The PDK used here is IHP SG13G2 with a modified .lib file: the timing, capacitance and power values were changed, while the .lef, .gds and wire RC files are unchanged. All results below are for the modified .lib, and differ from what the original PDK gives.

### src/rtl/reg_we_n.sv
// Single WIDTH-bit storage register with async active-low reset,
// synchronous clear and write enable.
module reg_we_n #(
  parameter int unsigned WIDTH = 8
) (
  input  logic             clk,
  input  logic             rst_n,
  input  logic             clr,
  input  logic             we,
  input  logic [WIDTH-1:0] d,
  output logic [WIDTH-1:0] q
);

  // Clear wins over write, so a write issued with clr is lost.
  always_ff @(posedge clk or negedge rst_n) begin
    if (!rst_n) begin
      q <= '0;
    end else if (clr) begin
      q <= '0;
    end else if (we) begin
      q <= d;
    end
  end

endmodule

### src/rtl/register_file_2r1w.sv
// DEPTH x WIDTH register file: one synchronous write port, two combinational
// read ports, whole-array clear, optional hardwired zero register and bypass.
module register_file_2r1w #(
  parameter int unsigned WIDTH    = 8,
  parameter int unsigned ADDR_W   = 3,
  parameter int unsigned ZERO_REG = 1,
  parameter int unsigned BYPASS   = 1
) (
  input  logic              clk,
  input  logic              reset,
  input  logic              clr,
  input  logic              WE,
  input  logic [ADDR_W-1:0] wa,
  input  logic [WIDTH-1:0]  wd,
  input  logic [ADDR_W-1:0] ra1,
  input  logic [ADDR_W-1:0] ra2,
  output logic [WIDTH-1:0]  rd1,
  output logic [WIDTH-1:0]  rd2
);

  localparam int unsigned DEPTH = 2 ** ADDR_W;

  logic [WIDTH-1:0] regs [DEPTH];
  logic             wa_is_zero;
  logic             byp_ok;

  for (genvar i = 0; i < DEPTH; i++) begin : g_reg
    if ((ZERO_REG != 0) && (i == 0)) begin : g_zero
      assign regs[i] = '0;
    end else begin : g_store
      logic we_i;
      assign we_i = WE && (wa == ADDR_W'(i));
      reg_we_n #(
        .WIDTH (WIDTH)
      ) u_reg (
        .clk   (clk),
        .rst_n (reset),
        .clr   (clr),
        .we    (we_i),
        .d     (wd),
        .q     (regs[i])
      );
    end
  end

  assign wa_is_zero = (ZERO_REG != 0) && (wa == '0);

  // Forward only writes that will actually land; reset keeps reads at zero.
  assign byp_ok = (BYPASS != 0) && reset && WE && !clr && !wa_is_zero;

  always_comb begin
    rd1 = regs[ra1];
    if (byp_ok && (ra1 == wa)) begin
      rd1 = wd;
    end
    if ((ZERO_REG != 0) && (ra1 == '0)) begin
      rd1 = '0;
    end
  end

  always_comb begin
    rd2 = regs[ra2];
    if (byp_ok && (ra2 == wa)) begin
      rd2 = wd;
    end
    if ((ZERO_REG != 0) && (ra2 == '0)) begin
      rd2 = '0;
    end
  end

endmodule

### config.mk
export PLATFORM = ihp-sg13g2
export DESIGN_NAME = register_file_2r1w
export DESIGN_NICKNAME = d
export VERILOG_FILES = /design/src/rtl/reg_we_n.sv /design/src/rtl/register_file_2r1w.sv
export SDC_FILE = /design/constraint.sdc
export NUM_CORES = 1
export LEC_CHECK = 0
export BUFFER_PORTS_ARGS = -buffer_cell sg13g2_buf_2
export CAP_MARGIN = 20
export CORE_UTILIZATION = 55
export DETAILED_ROUTE_END_ITERATION = 12
export GPL_ROUTABILITY_DRIVEN = 0
export HOLD_SLACK_MARGIN = 0.02
export LIB_FILES = /design/modified/sg13g2_stdcell_typ_1p20V_25C.lib
export PLACE_DENSITY = 0.79
export SYNTH_ARGS = -nofsm -noshare
export SYNTH_HDL_FRONTEND = slang
export SYNTH_SLANG_ARGS = --single-unit
### constraint.sdc
create_clock -name clk -period 1.7 [get_ports clk]
set_clock_uncertainty 0.2 [all_clocks]
set_input_delay 0.425 -clock clk [delete_from_list [all_inputs] [get_ports clk]]
set_output_delay 0.425 -clock clk [all_outputs]
set_load 0.03 [all_outputs]
### ihp-sg13g2_excerpts/config.mk
# Excerpt of ihp-sg13g2/config.mk
# A value set with ?= is a default, which the design's own settings replace.
export DONT_USE_CELLS += \
sg13g2_lgcp_1 \
sg13g2_sighold \
sg13g2_slgcp_1 \
sg13g2_dfrbp_2
export CORE_MARGIN ?= 17.5
export PLACE_DENSITY ?= 0.65
export MIN_ROUTING_LAYER    ?= Metal2
export MAX_ROUTING_LAYER    ?= Metal5
### ihp-sg13g2_excerpts/tech.lef
# Excerpt of ihp-sg13g2/lef/sg13g2_tech.lef
LAYER Metal1
  TYPE ROUTING ;
  DIRECTION HORIZONTAL ;
  PITCH 0.42 ;
  WIDTH 0.16 ;
END Metal1
LAYER Metal2
  TYPE ROUTING ;
  DIRECTION VERTICAL ;
  PITCH 0.48 ;
  WIDTH 0.20 ;
END Metal2
LAYER Metal3
  TYPE ROUTING ;
  DIRECTION HORIZONTAL ;
  PITCH 0.42 ;
  WIDTH 0.20 ;
END Metal3
LAYER Metal4
  TYPE ROUTING ;
  DIRECTION VERTICAL ;
  PITCH 0.48 ;
  WIDTH 0.20 ;
END Metal4
LAYER Metal5
  TYPE ROUTING ;
  DIRECTION HORIZONTAL ;
  PITCH 0.42 ;
  WIDTH 0.20 ;
END Metal5
# Excerpt of ihp-sg13g2/lef/sg13g2_stdcell.lef
SITE CoreSite
  CLASS CORE ;
  SIZE 0.48 BY 3.78 ;
END CoreSite
### ihp-sg13g2_excerpts/setRC.tcl
# Excerpt of ihp-sg13g2/setRC.tcl
# Resistance in kohm and capacitance in pF, per um of wire. Final timing uses extracted values instead.
set_layer_rc -layer Metal2 -resistance 2.53519E-03 -capacitance 1.69121E-04
set_layer_rc -layer Metal3 -resistance 1.54329E-03 -capacitance 1.82832E-04
set_layer_rc -layer Metal4 -resistance 6.31424E-04 -capacitance 1.66454E-04
set_layer_rc -layer Metal5 -resistance 6.84051E-04 -capacitance 8.57431E-05
set_wire_rc -signal -resistance 2.07259E-03 -capacitance 1.73072E-04
set_wire_rc -clock -resistance 2.48603E-03 -capacitance 1.44812E-04
### ihp-sg13g2_excerpts/modified/cells.lib
/* modified .lib (not the original values) */
/* An excerpt, not the whole library; the values are the modified ones that the flow read. It holds,
   for a selection of cell families, the type with the most total area after synthesis (run 1). It
   also covers part of the worst setup path after layout (run 1). Some of that path's arcs have
   their delay table, with only the index points near the path's slews and loads. Of an arc's
   conditions, only those that set its delay on the path are kept. Further tables are examples, with
   their first few index points only. Other cells, attributes and tables are omitted. */
/* /design/modified/sg13g2_stdcell_typ_1p20V_25C.lib (modified) */
library (sg13g2_stdcell_typ_1p20V_25C) {
  delay_model : table_lookup;
  capacitive_load_unit (1,pf);
  leakage_power_unit : "1pW";
  time_unit : "1ns";
  voltage_unit : "1V";
  nom_voltage : 1.2;
  power_lut_template (POWER_7x7ds1) {
    variable_1 : input_transition_time;
    variable_2 : total_output_net_capacitance;
  }
  lu_table_template (TIMING_DELAY_7x7ds1) {
    variable_1 : input_net_transition;
    variable_2 : total_output_net_capacitance;
  }
  power_lut_template (passive_POWER_7x1ds1) {
    variable_1 : input_transition_time;
  }
  cell (sg13g2_a21oi_1) {
    area : 9.072;
    cell_leakage_power : 101.885;
    pin (Y) {
      direction : "output";
      function : "!((A1*A2)+B1)";
      max_capacitance : 0.3;
    }
    pin (A1) {
      direction : "input";
      capacitance : 0.00286322;
      rise_capacitance : 0.00283662;
      fall_capacitance : 0.00288982;
    }
    pin (A2) {
      direction : "input";
      capacitance : 0.00289702;
      rise_capacitance : 0.00294103;
      fall_capacitance : 0.002853;
    }
    pin (B1) {
      direction : "input";
      capacitance : 0.00273438;
      rise_capacitance : 0.00280136;
      fall_capacitance : 0.0026674;
    }
  }
  cell (sg13g2_a221oi_1) {
    area : 14.5152;
    pin (Y) {
      direction : "output";
      function : "!((A1*A2)+(B1*B2)+C1)";
      max_capacitance : 0.3;
      timing () {
        related_pin : "B2";
        timing_sense : negative_unate;
        timing_type : combinational;
        when : "(A1 * !A2 * B1 * !C1)";
        cell_rise (TIMING_DELAY_7x7ds1) {
          index_1 ("0.0186, 0.0966, 0.174");
          index_2 ("0.001, 0.0234");
          values ( \
            "0.179251, 0.512523", \
            "0.227566, 0.563775", \
            "0.263007, 0.608449" \
          );
        }
      }
      timing () {
        related_pin : "C1";
        timing_sense : negative_unate;
        timing_type : combinational;
        when : "(A1 * !A2 * !B1 * !B2)";
        cell_fall (TIMING_DELAY_7x7ds1) {
          index_1 ("0.3294, 0.6408, 1.263");
          index_2 ("0.001, 0.0234");
          values ( \
            "0.136318, 0.352714", \
            "0.174709, 0.481543", \
            "0.220943, 0.659525" \
          );
        }
      }
    }
    pin (A1) {
      direction : "input";
      capacitance : 0.00281822;
      rise_capacitance : 0.00279419;
      fall_capacitance : 0.00284226;
    }
    pin (A2) {
      direction : "input";
      capacitance : 0.00285235;
      rise_capacitance : 0.00289822;
      fall_capacitance : 0.00280648;
    }
    pin (B1) {
      direction : "input";
      capacitance : 0.0027783;
      rise_capacitance : 0.0027704;
      fall_capacitance : 0.00278621;
    }
    pin (B2) {
      direction : "input";
      capacitance : 0.00286956;
      rise_capacitance : 0.00293099;
      fall_capacitance : 0.00280814;
    }
    pin (C1) {
      direction : "input";
      capacitance : 0.0027131;
      rise_capacitance : 0.0027867;
      fall_capacitance : 0.00263951;
    }
  }
  cell (sg13g2_and2_1) {
    area : 9.072;
    cell_leakage_power : 130.73;
    pin (X) {
      direction : "output";
      function : "(A*B)";
      max_capacitance : 0.3;
      timing () {
        related_pin : "A";
        timing_sense : positive_unate;
        timing_type : combinational;
        cell_rise (TIMING_DELAY_7x7ds1) {
          index_1 ("0.0186, 0.0966");
          index_2 ("0.001, 0.0234");
          values ( \
            "0.0629826, 0.128328", \
            "0.0935628, 0.159833" \
          );
        }
      }
    }
    pin (A) {
      direction : "input";
      capacitance : 0.00175437;
      rise_capacitance : 0.00175562;
      fall_capacitance : 0.00175311;
    }
    pin (B) {
      direction : "input";
      capacitance : 0.00174992;
      rise_capacitance : 0.00178675;
      fall_capacitance : 0.00171309;
    }
  }
  cell (sg13g2_buf_16) {
    area : 45.36;
    pin (X) {
      direction : "output";
      function : "A";
      max_capacitance : 4.8;
      timing () {
        related_pin : "A";
        timing_sense : positive_unate;
        timing_type : combinational;
        cell_rise (TIMING_DELAY_7x7ds1) {
          index_1 ("0.0186, 0.0966");
          index_2 ("0.001, 0.3744, 0.624");
          values ( \
            "0.0761187, 0.176721, 0.236644", \
            "0.12731, 0.229535, 0.289332" \
          );
        }
      }
    }
    pin (A) {
      direction : "input";
      capacitance : 0.0117644;
      rise_capacitance : 0.0119617;
      fall_capacitance : 0.0115672;
    }
  }
  cell (sg13g2_buf_8) {
    area : 23.5872;
    cell_leakage_power : 401.76;
    pin (X) {
      direction : "output";
      function : "A";
      max_capacitance : 2.4;
      timing () {
        related_pin : "A";
        timing_sense : positive_unate;
        timing_type : combinational;
        cell_fall (TIMING_DELAY_7x7ds1) {
          index_1 ("0.0186, 0.0966");
          index_2 ("0.001, 0.1872, 0.312");
          values ( \
            "0.0857355, 0.174874, 0.223451", \
            "0.136269, 0.227053, 0.275711" \
          );
        }
      }
    }
    pin (A) {
      direction : "input";
      capacitance : 0.00591039;
      rise_capacitance : 0.00600911;
      fall_capacitance : 0.00581168;
    }
  }
  cell (sg13g2_dfrbpq_1) {
    area : 48.9888;
    cell_leakage_power : 439.044;
    pin (Q) {
      direction : "output";
      function : "IQ";
      max_capacitance : 0.3;
      timing () {
        related_pin : "CLK";
        timing_sense : non_unate;
        timing_type : rising_edge;
        cell_rise (TIMING_DELAY_7x7ds1) {
          index_1 ("0.0186, 0.0966");
          index_2 ("0.001, 0.0234, 0.039");
          values ( \
            "0.223526, 0.316825, 0.378767", \
            "0.277253, 0.371374, 0.433482" \
          );
        }
      }
    }
    pin (CLK) {
      direction : "input";
      capacitance : 0.00221574;
      rise_capacitance : 0.00237548;
      fall_capacitance : 0.00202938;
      internal_power () {
        rise_power (passive_POWER_7x1ds1) {
          index_1 ("0.0186, 0.0966, 0.174");
          values ( \
            "0.0144713, 0.0139653, 0.0139998" \
          );
        }
      }
    }
    pin (D) {
      direction : "input";
      capacitance : 0.0011357;
      rise_capacitance : 0.00112762;
      fall_capacitance : 0.00114378;
    }
    pin (RESET_B) {
      direction : "input";
      capacitance : 0.00406933;
      rise_capacitance : 0.00407727;
      fall_capacitance : 0.0040627;
    }
    ff (IQ,IQN) {
      clear : "RESET_B'";
      clocked_on : "CLK";
      next_state : "D";
    }
  }
  cell (sg13g2_mux2_1) {
    area : 18.144;
    cell_leakage_power : 209.388;
    pin (X) {
      direction : "output";
      function : "(!S*A0)+(S*A1)";
      max_capacitance : 0.3;
      timing () {
        related_pin : "S";
        timing_sense : negative_unate;
        timing_type : combinational;
        when : "(A0 * !A1)";
        cell_fall (TIMING_DELAY_7x7ds1) {
          index_1 ("0.0186, 0.0966");
          index_2 ("0.001, 0.0234, 0.039");
          values ( \
            "0.182961, 0.270183, 0.317871", \
            "0.227029, 0.314156, 0.362005" \
          );
        }
      }
      internal_power () {
        related_pin : "S";
        rise_power (POWER_7x7ds1) {
          index_1 ("0.0186, 0.0966, 0.174");
          index_2 ("0.001, 0.0234");
          values ( \
            "0.0120721, 0.0125783", \
            "0.0119506, 0.0124312", \
            "0.0119091, 0.0122955" \
          );
        }
      }
    }
    pin (A0) {
      direction : "input";
      capacitance : 0.00186297;
      rise_capacitance : 0.00189142;
      fall_capacitance : 0.00183451;
    }
    pin (A1) {
      direction : "input";
      capacitance : 0.00193269;
      rise_capacitance : 0.00196102;
      fall_capacitance : 0.00190435;
    }
    pin (S) {
      direction : "input";
      capacitance : 0.00338371;
      rise_capacitance : 0.00341472;
      fall_capacitance : 0.0033527;
    }
  }
  cell (sg13g2_mux2_2) {
    area : 19.9584;
    pin (X) {
      direction : "output";
      function : "(!S*A0)+(S*A1)";
      max_capacitance : 0.6;
      timing () {
        related_pin : "A1";
        timing_sense : positive_unate;
        timing_type : combinational;
        cell_fall (TIMING_DELAY_7x7ds1) {
          index_1 ("0.174, 0.3294, 0.6408");
          index_2 ("0.001, 0.0468, 0.078");
          values ( \
            "0.234982, 0.354957, 0.407151", \
            "0.291814, 0.418231, 0.471525", \
            "0.375065, 0.514842, 0.570049" \
          );
        }
      }
    }
    pin (A0) {
      direction : "input";
      capacitance : 0.00185729;
      rise_capacitance : 0.00188374;
      fall_capacitance : 0.00183084;
    }
    pin (A1) {
      direction : "input";
      capacitance : 0.00192643;
      rise_capacitance : 0.00195297;
      fall_capacitance : 0.00189989;
    }
    pin (S) {
      direction : "input";
      capacitance : 0.00337826;
      rise_capacitance : 0.00340936;
      fall_capacitance : 0.00334715;
    }
  }
  cell (sg13g2_nand2_1) {
    area : 7.2576;
    cell_leakage_power : 51.9972;
    pin (Y) {
      direction : "output";
      function : "!(A*B)";
      max_capacitance : 0.3;
      timing () {
        related_pin : "A";
        timing_sense : negative_unate;
        timing_type : combinational;
        cell_rise (TIMING_DELAY_7x7ds1) {
          index_1 ("0.0186, 0.0966, 0.174");
          index_2 ("0.001, 0.0234");
          values ( \
            "0.029079, 0.111181", \
            "0.0559432, 0.165777", \
            "0.0693495, 0.209034" \
          );
        }
      }
      internal_power () {
        related_pin : "B";
        rise_power (POWER_7x7ds1) {
          index_1 ("0.0186, 0.0966, 0.174");
          index_2 ("0.001, 0.0234, 0.039");
          values ( \
            "0.00335676, 0.00361065, 0.00356818", \
            "0.00309425, 0.0033764, 0.00338534", \
            "0.00329445, 0.00327028, 0.00333414" \
          );
        }
      }
    }
    pin (A) {
      direction : "input";
      capacitance : 0.00199129;
      rise_capacitance : 0.00202007;
      fall_capacitance : 0.00196251;
    }
    pin (B) {
      direction : "input";
      capacitance : 0.0020549;
      rise_capacitance : 0.00213626;
      fall_capacitance : 0.00197354;
    }
  }
  cell (sg13g2_nor2_2) {
    area : 10.8864;
    cell_leakage_power : 121.079;
    pin (Y) {
      direction : "output";
      function : "!(A+B)";
      max_capacitance : 0.3;
      timing () {
        related_pin : "A";
        timing_sense : negative_unate;
        timing_type : combinational;
        cell_rise (TIMING_DELAY_7x7ds1) {
          index_1 ("0.0186, 0.0966, 0.174");
          index_2 ("0.001, 0.0234");
          values ( \
            "0.0476675, 0.128506", \
            "0.075901, 0.165647", \
            "0.0902544, 0.194483" \
          );
        }
      }
    }
    pin (A) {
      direction : "input";
      capacitance : 0.00423642;
      rise_capacitance : 0.00420305;
      fall_capacitance : 0.0042698;
    }
    pin (B) {
      direction : "input";
      capacitance : 0.00409115;
      rise_capacitance : 0.00419832;
      fall_capacitance : 0.00398398;
    }
  }
  cell (sg13g2_o21ai_1) {
    area : 9.072;
    cell_leakage_power : 112.71;
    pin (Y) {
      direction : "output";
      function : "!((A1+A2)*B1)";
      max_capacitance : 0.3;
      timing () {
        related_pin : "A1";
        timing_sense : negative_unate;
        timing_type : combinational;
        cell_rise (TIMING_DELAY_7x7ds1) {
          index_1 ("0.0186, 0.0966, 0.174");
          index_2 ("0.001, 0.0234, 0.039");
          values ( \
            "0.0775361, 0.259407, 0.383941", \
            "0.110604, 0.296997, 0.42186", \
            "0.132105, 0.329167, 0.454487" \
          );
        }
      }
    }
    pin (A1) {
      direction : "input";
      capacitance : 0.00286582;
      rise_capacitance : 0.00294455;
      fall_capacitance : 0.00278708;
    }
    pin (A2) {
      direction : "input";
      capacitance : 0.00283951;
      rise_capacitance : 0.00299841;
      fall_capacitance : 0.00268061;
    }
    pin (B1) {
      direction : "input";
      capacitance : 0.00272819;
      rise_capacitance : 0.00280468;
      fall_capacitance : 0.00265169;
    }
  }
  cell (sg13g2_or2_1) {
    area : 9.072;
    cell_leakage_power : 82.7244;
    pin (X) {
      direction : "output";
      function : "(A+B)";
      max_capacitance : 0.3;
      timing () {
        related_pin : "A";
        timing_sense : positive_unate;
        timing_type : combinational;
        cell_rise (TIMING_DELAY_7x7ds1) {
          index_1 ("0.0186, 0.0966");
          index_2 ("0.001, 0.0234");
          values ( \
            "0.0918777, 0.199416", \
            "0.152455, 0.260846" \
          );
        }
      }
    }
    pin (A) {
      direction : "input";
      capacitance : 0.00180219;
      rise_capacitance : 0.00179529;
      fall_capacitance : 0.00180908;
    }
    pin (B) {
      direction : "input";
      capacitance : 0.0016769;
      rise_capacitance : 0.00171474;
      fall_capacitance : 0.00163905;
    }
  }
  cell (sg13g2_xnor2_1) {
    area : 14.5152;
    cell_leakage_power : 120.756;
    pin (Y) {
      direction : "output";
      function : "!(A^B)";
      max_capacitance : 0.3;
      timing () {
        related_pin : "A";
        timing_sense : non_unate;
        timing_type : combinational;
        cell_rise (TIMING_DELAY_7x7ds1) {
          index_1 ("0.0186, 0.0966");
          index_2 ("0.001, 0.0234, 0.039");
          values ( \
            "0.0636434, 0.218106, 0.323326", \
            "0.0958672, 0.255742, 0.361388" \
          );
        }
      }
    }
    pin (A) {
      direction : "input";
      capacitance : 0.00365416;
      rise_capacitance : 0.00367574;
      fall_capacitance : 0.00363259;
    }
    pin (B) {
      direction : "input";
      capacitance : 0.0033074;
      rise_capacitance : 0.00332125;
      fall_capacitance : 0.00329356;
    }
  }
}
# results with the modified .lib
Use of the excerpt's cells after synthesis (run 1) --
Cells by type:
- dfrbpq_1 | count 56, total area 2743.4 µm²
- nand2_1 | count 90, total area 653.2 µm²
- mux2_1 | count 30, total area 544.3 µm²
- a21oi_1 | count 56, total area 508.0 µm²
- o21ai_1 | count 56, total area 508.0 µm²
- a221oi_1 | count 32, total area 464.5 µm²
- buf_8 | count 14, total area 330.2 µm²
- buf_16 | count 3, total area 136.1 µm²
- xnor2_1 | count 6, total area 87.1 µm²
- nor2_2 | count 6, total area 65.3 µm²
- mux2_2 | count 2, total area 39.9 µm²
- or2_1 | count 3, total area 27.2 µm²
- and2_1 | count 2, total area 18.1 µm²
- types not in the excerpt (10) | count 84, total area 803.8 µm²
- total | count 440, total area 6929.2 µm²

Slew, load and delay along the final worst setup path (run 1) --
Extracted parasitics: loads include the wires, and delays are computed at the effective capacitance, not at the whole load.
Start of the path: path type in2out, arrival at the input port 0.4250 ns
Arcs:
- buf_16 | timing arc A to X, transitions rise to rise, wire delay to the input 0.0001 ns, input slew 0.0002 ns, fanout 6, load capacitance 0.0309 pF, arc delay 0.0721 ns
- buf_16 | timing arc A to X, transitions rise to rise, wire delay to the input 0.0001 ns, input slew 0.0280 ns, fanout 3, load capacitance 0.0246 pF, arc delay 0.0885 ns
- mux2_1 | timing arc S to X, transitions rise to fall, wire delay to the input 0.0009 ns, input slew 0.0278 ns, fanout 1, load capacitance 0.0057 pF, arc delay 0.2062 ns
- a221oi_1 | timing arc B2 to Y, transitions fall to rise, wire delay to the input 0.0001 ns, input slew 0.0553 ns, fanout 1, load capacitance 0.0142 pF, arc delay 0.3993 ns
- a221oi_1 | timing arc C1 to Y, transitions rise to fall, wire delay to the input 0.0004 ns, input slew 0.3942 ns, fanout 1, load capacitance 0.0050 pF, arc delay 0.1862 ns
- mux2_2 | timing arc A1 to X, transitions fall to fall, wire delay to the input 0.0000 ns, input slew 0.1982 ns, fanout 1, load capacitance 0.0100 pF, arc delay 0.2677 ns
- buf_8 | timing arc A to X, transitions fall to fall, wire delay to the input 0.0001 ns, input slew 0.0674 ns, fanout 1, load capacitance 0.0329 pF, arc delay 0.1327 ns
End of the path: data arrival time 1.7798 ns, data required time 1.0750 ns, slack -0.7048 ns

# results with the modified .lib
==> impl_metrics.ini, run 1 <==
[run_status]
failed_checks = setup timing
outcome = finished, violations left

[drt]
drt_iter0_markers = 505
avgViaCountPerCell = 7.01
drtAntennaViolNets = 0
wire_per_inst_um = 30.6
routed_wirelength_um = 18300
drc_errors = 0
vias = 4189
firstDrtPassIters = 5

[logic_synthesis]
ys_warn_count = 1
synth_compound_area_share_pct = 21.4
yosys.area.top_type_share_pct = 39.6
synthMuxAreaShare_pct = 8.43
synth_area_per_cell_um2 = 15.7
synthXorXnorAreaFrac_pct = 1.26
synthTopCellsByArea = dfrbpq_1 (40%), nand2_1 (9.4%), mux2_1 (7.9%)
ys_ff_latch = 56
synth_area_leader_cell = dfrbpq_1
syn_nets = 461
synth_cell_types = 23
synthSimpleGateAreaFrac_pct = 17.5
syn_area_um2 = 6930
yosysSeqAreaShare_pct = 39.6
synthesis.instances = 440
synth_comb_area_leader = compound AO/OA/AOI/OAI gates

[die]
die_w_um = 147
core.rowCount = 29
die_area_um2 = 21700
tap_cells = 0
die_y_um = 147
io_pins = 37
initial_core_util_pct = 56.5
core_area_um2 = 12300

[final_layout]
reg_top3 = g.g_store.u_reg.q x56
finalNetCount = 621
finalInstanceArea_um2 = 8530
num_antenna_cells = 0
num-fill-cells = 565
largest_reg_flops = 56
fin_cells = 598
drive_above_1_share_pct = 22.4
syn2layout_area_growth_pct = 23.1
top_register = g.g_store.u_reg.q

[setup_path]
path_max_fanout = 6
crit_end = rd1[1]
startpoint = ra1[1]
worstSetupStartpointType = input pin
r2r_slack_ps = 550
r2r-start = g_reg[5].g_store.u_reg.q[4]
path_class = input pin to output port
reg2reg_depth = 4
required_ps = 1070
crit_path_end_kind = output port
cp.arrival_ps = 1780
worstReg2RegEnd = g_reg[5].g_store.u_reg.q[4]

[timing]
post-route-min-period_ps = 2400
drv_fanout = 0
rsz0062_at_grt = yes
period_share_pct = 141
slew_violations = 0
setup_viol = 16
maxSlewHeadroom_pct = 84.3
fmaxAchievable_ghz = 0.416
tightestPinTransition_ps = 394
hold_viol_final = 0
setup_slack_ps = -705

[global_route]
grt_antenna_before_repair = 0
overflow = 0
grt_pass1_vias = 3982
grt_pass1_wl_um = 28000
grt_max_degree = 9
grt_use_total_pct = 11.7

[clock_network]
clock_path_buffers = 2
tritoncts = built
clk_latency_ps = 310
root_buffer = buf_4
htreeDepth = 3
cts_buffers = 9
path_clk_slew_ps = 60
cts.sinks = 56

[power_and_ir_drop]
vdd_drop_max_mv = 6.38
p_leak_nw = 194
p_per_area_nw_per_um2 = 407

[place]
post-place-cells = 583
dp_hpwl_um = 14200
place_area_um2 = 7690
portBuffers = 36

[worst_hold_path]
hold_class = input pin to flip-flop

[job]
maxCapViolations = 0
## synthesized netlist by cell type
| master | n |
|---|---|
| and2_1 | 2 |
| o21ai_1 | 56 |
| mux2_1 | 30 |
| xnor2_1 | 6 |
| buf_16 | 3 |
| mux2_2 | 2 |
| buf_8 | 14 |
| or2_1 | 3 |
| buf_1 | 16 |
| a221oi_1 | 32 |
| buf_2 | 10 |
| a21oi_1 | 56 |
| or3_1 | 1 |
| nand4_1 | 2 |
| nand2_2 | 1 |
| nand2_1 | 90 |
| nor3_2 | 1 |
| buf_4 | 10 |
| nor2b_1 | 6 |
| nor2_2 | 6 |
| dfrbpq_1 | 56 |
| nor3_1 | 2 |
| nand2b_1 | 35 |
## per-stage QoR
| stage | TNS (ps) | util [%] | total power [W] | setup slack [ps] | hold WS, ps |
|---|---|---|---|---|---|
| 5_1_grt | -10070 | 69.6 | 0.00355 | -743 | 218 |
| 3_5_place_dp | -32250 | 62.7 | 0.00285 | -829 | 253 |
| 6_report | -8750 | 69.6 | 0.00347 | -705 | 230 |
| 2_1_floorplan | -4430 | - | 0.00272 | -297 | 217 |
| 3_3_place_gp | -27640 | 62.7 | 0.00283 | -785 | 247 |
| 4_1_cts | -8690 | 68.7 | 0.00345 | -673 | 223 |
## critical path, cell delays in order
cell	delay [ps]
buf_16	70
buf_16	90
mux2_1	210
a221oi_1	400
a221oi_1	190
mux2_2	270
buf_8	130
## cells in the final DEF (no fill, tap or decap)
master    count
mux2_1       14
nor3_2        3
nand2_1      89
buf_8        28
buf_4        10
nor2b_2       2
nand2_2       2
buf_2        52
nand2b_1     34
buf_16        5
a221oi_1     32
a21oi_2       1
dfrbpq_1     50
or3_1         1
a21oi_1      55
xnor2_1       6
nand2b_2      1
nor2_2        6
mux2_2       18
nor2b_1       4
nand4_1       2
dfrbpq_2      6
and2_1        2
or2_1         3
buf_1       116
o21ai_1      56
## cell families after synthesis
family                    after synthesis
buffers and inverters                  53
and+or+nand+nor                       149
xor gates and xnor gates                6
DFF                                    56
muxes                                  32
AOI/OAI and AO/OA                     144
## routing by layer
metal	share of wire, %	wire length (um)	vias up	track usage (%)
Metal3	43	7850	324	17.7
Metal4	11	1930	15	1.36
Metal1	-	-	1914	-
Metal5	0.55	100	-	0
Metal2	46	8400	1936	29.4
## power breakdown
group          total [W]  switching (W)  internal [W]
clock network   0.000519       0.000236      0.000283
registers        0.00237     0.00000907       0.00236
logic           0.000585       0.000241      0.000344
## final cells by class
class                      instances  area (um^2)  share of cell area (%)
multi-input combinational        331         3430                    40.2
sequential                        56         2750                    32.3
timing repair buffer             202         2220                    26.0
clock buffer                       9          131                    1.53
## timing repair
item / in CTS / in global routing
setup buffers: 3 / 3
pin swaps: 15 / 17
endpoints found under the setup margin: 30 / 50
gates cloned: 0 / 0
gates resized for setup: 71 / 18
hold buffers: 0 / 0
## worst min-delay path by stage
stage                                      startpoint                     endpoint  slack (ps)  cells past startpoint
after floorplan           g_reg[7].g_store.u_reg.q[0]  g_reg[7].g_store.u_reg.q[0]         220                      2
after global placement    g_reg[7].g_store.u_reg.q[5]  g_reg[7].g_store.u_reg.q[5]         250                      2
after detailed placement  g_reg[7].g_store.u_reg.q[2]  g_reg[7].g_store.u_reg.q[2]         250                      2
after CTS                                       wd[1]  g_reg[2].g_store.u_reg.q[1]         220                      3
after global routing                            wd[1]  g_reg[2].g_store.u_reg.q[1]         220                      3
final                                           wd[0]  g_reg[2].g_store.u_reg.q[0]         230                      3
No activity file was read; power rests on OpenSTA's default activity.
==> run 2: changes to the inputs <==
--- a/config.mk
+++ b/config.mk
@@ -13,6 +13,7 @@
 export HOLD_SLACK_MARGIN = 0.02
 export LIB_FILES = /design/modified/sg13g2_stdcell_typ_1p20V_25C.lib
 export PLACE_DENSITY = 0.79
+export SKIP_CTS_REPAIR_TIMING = 1
 export SYNTH_ARGS = -nofsm -noshare
 export SYNTH_HDL_FRONTEND = slang
 export SYNTH_SLANG_ARGS = --single-unit
# results with the modified .lib
==> impl_metrics.ini, run 2 (synthesized netlist as in run 1, its figures left out) <==
[power_and_ir_drop]
p_leak_nw = 196
p_total_w = 0.00346
p_per_area_nw_per_um2 = 408
vdd_drop_max_mv = 6.48

[die]
core.rowCount = 29
die_w_um = 147
initial_core_util_pct = 56.5
die_area_um2 = 21700
io_pins = 37
core_area_um2 = 12300
die_y_um = 147
tap_cells = 0

[final_layout]
final_cell_mix = buf_1 (118), nand2_1 (89), o21ai_1 (56), a21oi_1 (56)
num-fill-cells = 568
largest_reg_flops = 56
layout_commonest_cell = buf_1
drive_above_1_share_pct = 22.0
syn2layout_area_growth_pct = 22.2
num_antenna_cells = 0
top_register = g.g_store.u_reg.q
reg_top3 = g.g_store.u_reg.q x56
fin_cells = 599
fin_util_pct = 69.1
regArea_um2 = 2750
finalNetCount = 622
multi_input_area_um2 = 3420

[timing]
fmaxAchievable_ghz = 0.414
setup_slack_ps = -715
post-route-min-period_ps = 2420
hold_viol_final = 0
period_share_pct = 142
setup_viol = 16
rsz0062_at_grt = yes
slew_violations = 0
hold_slack_ps = 243
drv_fanout = 0
maxSlewHeadroom_pct = 83.6
tightestPinTransition_ps = 410

[clock_network]
cts.sinks = 56
path_clk_slew_ps = 60
htreeDepth = 3
clk_latency_ps = 320
tritoncts = built
clock_path_buffers = 2
root_buffer = buf_4
cts_buffers = 9

[run_status]
outcome = finished, violations left
failed_checks = setup timing

[global_route]
grt_max_degree = 9
grt_pass1_wl_um = 27000
overflow = 0
grt_pass1_vias = 3912
grt_use_total_pct = 11.3
grt_antenna_before_repair = 0

[drt]
drc_errors = 0
drt_iter0_markers = 447
wire_per_inst_um = 30.3
vias = 4170
firstDrtPassIters = 5
routed_wirelength_um = 18200
drtAntennaViolNets = 0
avgViaCountPerCell = 6.96

[setup_path]
r2r_slack_ps = 610
crit_path_end_kind = output port
path_class = input pin to output port
cp.arrival_ps = 1790
required_ps = 1070
path_max_fanout = 6
worstSetupStartpointType = input pin

[place]
post-place-cells = 583
portBuffers = 36
pre_cts_slack_ps = -829
dp_hpwl_um = 14200

[job]
maxCapViolations = 0

[worst_hold_path]
hold_class = input pin to flip-flop
-- run 2: cell types whose count changed in the layout (fill, tap and decap cells not counted) --
cell | before | now
buf_4 | 10 | 16
buf_8 | 28 | 24
buf_1 | 116 | 118
buf_2 | 52 | 50
a21oi_1 | 55 | 56
a21oi_2 | 1 | 0
buf_16 | 5 | 4
nor2b_1 | 4 | 3
nor2b_2 | 2 | 3
nor3_1 | 0 | 1
nor3_2 | 3 | 2
-- run 2: cell type report --
type,instances,area share [%]
multi-input cells,331,40.4
flip-flops and latches,56,32.5
repair buffers,203,25.5
clock buffers,9,1.54
-- run 2: where the power goes --
part / switching, W / total (W) / internal [W]
Combinational: 0.000239 / 0.000572 / 0.000333
Sequential: 0.00000920 / 0.00237 / 0.00236
Clock: 0.000235 / 0.000518 / 0.000283
-- run 2: worst paths after layout --
check | from | to | depth (start not counted)
max reg2reg | g_reg[1].g_store.u_reg.q[4] | g_reg[1].g_store.u_reg.q[4] | 4
min | wd[1] | g_reg[2].g_store.u_reg.q[1] | 3
max | ra1[1] | rd1[1] | 7
min reg2reg | g_reg[7].g_store.u_reg.q[3] | g_reg[7].g_store.u_reg.q[3] | 2
max in group asynchronous | reset | g_reg[6].g_store.u_reg.q[6] | 5
min in group asynchronous | reset | g_reg[5].g_store.u_reg.q[5] | 2
-- run 2: per-layer routing --
metal / GRT usage [%] / part of all wire (%) / wire, um
Metal2: 28.4 / 45 / 8080
Metal4: 0.980 / 12 / 2210
Metal5: 0 / 0.72 / 130
Metal3: 17.3 / 43 / 7730
-- run 2: per-stage QoR --
| stage | cell area (um^2) | setup TNS (ps) |
|---|---|---|
| global route | 8470 | -10160 |
| finish | 8470 | -9030 |
| detailed placement | 7690 | -32250 |
| CTS | 7820 | -11810 |
| global placement | 7690 | -27640 |
| floorplan | 6980 | -4430 |
-- run 2: critical path: stages --
cell and delay, ps:
buf_16 70, buf_16 90, mux2_1 210, a221oi_1 410, a221oi_1 190, mux2_2 260, buf_8 130
==> run 3: changes to the inputs <==
--- a/config.mk
+++ b/config.mk
@@ -7,6 +7,8 @@
 export LEC_CHECK = 0
 export BUFFER_PORTS_ARGS = -buffer_cell sg13g2_buf_2
 export CAP_MARGIN = 20
+export CORE_ASPECT_RATIO = 0.7
+export CORE_MARGIN = 22
 export CORE_UTILIZATION = 55
 export DETAILED_ROUTE_END_ITERATION = 12
 export GPL_ROUTABILITY_DRIVEN = 0
# results with the modified .lib
==> impl_metrics.ini, run 3 (synthesized netlist as in run 1, its figures left out) <==
[final_layout]
top_register = g.g_store.u_reg.q
layout_commonest_cell = buf_1
num_antenna_cells = 0
finalNetCount = 621
final_cell_mix = buf_1 (121), nand2_1 (84), o21ai_1 (56)
drive_above_1_share_pct = 25.6
syn2layout_area_growth_pct = 23.4
reg_top3 = g.g_store.u_reg.q x56
largest_reg_flops = 56

[die]
die_area_um2 = 24600
core.rowCount = 24
initial_core_util_pct = 57.0
die_y_um = 138
io_pins = 37
tap_cells = 0
die_w_um = 178
core_area_um2 = 12100

[global_route]
metal3_usage_pct = 16.1
grt-busiest-layer = Metal2
overflow = 0
grtUsagemetal2_pct = 21.0
gr-usage-metal4_pct = 0.656
grt_antenna_before_repair = 0
grt_pass1_wl_um = 25800
grt_pass1_vias = 3803
grt_max_degree = 9
grt_use_total_pct = 9.30

[setup_path]
cp.arrival_ps = 1680
path_class = input pin to output port
reg2reg_depth = 4
required_ps = 1070
crit_path_end_kind = output port
worstSetupStartpointType = input pin
path_max_fanout = 6

[power_and_ir_drop]
p_total_w = 0.00347
p_leak_nw = 186
vdd_drop_max_mv = 10.6
p_per_area_nw_per_um2 = 406

[timing]
hold_viol_final = 0
rsz0062_at_grt = yes
finalSetupTns_ps = -8110
maxSlewHeadroom_pct = 87.5
fmaxAchievable_ghz = 0.433
drv_fanout = 0
period_share_pct = 136
slew_violations = 0
setup_viol = 16
post-route-min-period_ps = 2310
tightestPinTransition_ps = 315
setup_slack_ps = -607

[place]
dp_hpwl_um = 14100
portBuffers = 36
pre_cts_slack_ps = -747

[drt]
wire_per_inst_um = 29.5
drc_errors = 0
dr_wl_metal3_um = 8100
dr_wl_metal4_um = 1350
wl_metal2_um = 8180
routed_wirelength_um = 17600
firstDrtPassIters = 5
avgViaCountPerCell = 6.51
drt_iter0_markers = 320
vias = 3893
drtAntennaViolNets = 0

[clock_network]
htreeDepth = 3
tritoncts = built
clock_path_buffers = 2
clk_latency_ps = 330
cts_buffers = 9
cts.sinks = 56
path_clk_slew_ps = 70
root_buffer = buf_4

[job]
maxCapViolations = 0

[run_status]
failed_checks = setup timing
outcome = finished, violations left

[worst_hold_path]
hold_class = input pin to flip-flop
whs_path_depth = 3
## run 3: cell count changes in the layout (fill, tap and decap cells not counted), sizes merged
cell and change:
buf -1
## run 3: critical path, cell delays in order
cell and delay (ps):
buf_16 80, buf_1 90, mux2_1 220, a221oi_1 340, a221oi_1 150, mux2_2 240
buf_8 130
## run 3: cell type report
type / instances / area, um^2
clock buffer: 9 / 131
fill: 588 / 3600
timing repair buffer: 202 / 2160
sequential: 56 / 2780
multi-input combinational: 331 / 3480
## run 3: path summary, 6_finish.rpt
check / from / to / slack, ps
setup / recovery: ra1[1] / rd1[4] / -610
max in group asynchronous: reset / g_reg[2].g_store.u_reg.q[3] / 110
setup reg to reg: g_reg[3].g_store.u_reg.q[0] / g_reg[3].g_store.u_reg.q[0] / 590
hold / removal: wd[7] / g_reg[5].g_store.u_reg.q[7] / 230
hold reg to reg: g_reg[7].g_store.u_reg.q[2] / g_reg[7].g_store.u_reg.q[2] / 290
min in group asynchronous: reset / g_reg[5].g_store.u_reg.q[1] / 410
## run 3: power breakdown
part / total (W) / switching [W] / internal, W
sequential: 0.00237 / 0.0000111 / 0.00236
combinational: 0.000566 / 0.000229 / 0.000336
clock: 0.000531 / 0.000248 / 0.000283
total: 0.00347 / 0.000488 / 0.00298
## run 3: per-stage QoR
| step | utilization [%] | cells | instance area [um^2] | hold WS (ps) |
|---|---|---|---|---|
| after detailed placement | 62.6 | 573 | 7600 | 262 |
| after global routing | 70.4 | 598 | 8550 | 218 |
| final | 70.4 | 598 | 8550 | 226 |
| after CTS | 63.6 | 582 | 7730 | 226 |
| after global placement | 62.6 | 573 | 7600 | 243 |
| after floorplan | - | 440 | 6980 | 217 |
## run 3: routing by layer
layer	vias to the layer above	part of all wire, %
Metal1	1904	-
Metal2	1771	46
Metal3	214	46
Metal4	4	7.7
Metal5	-	0.091
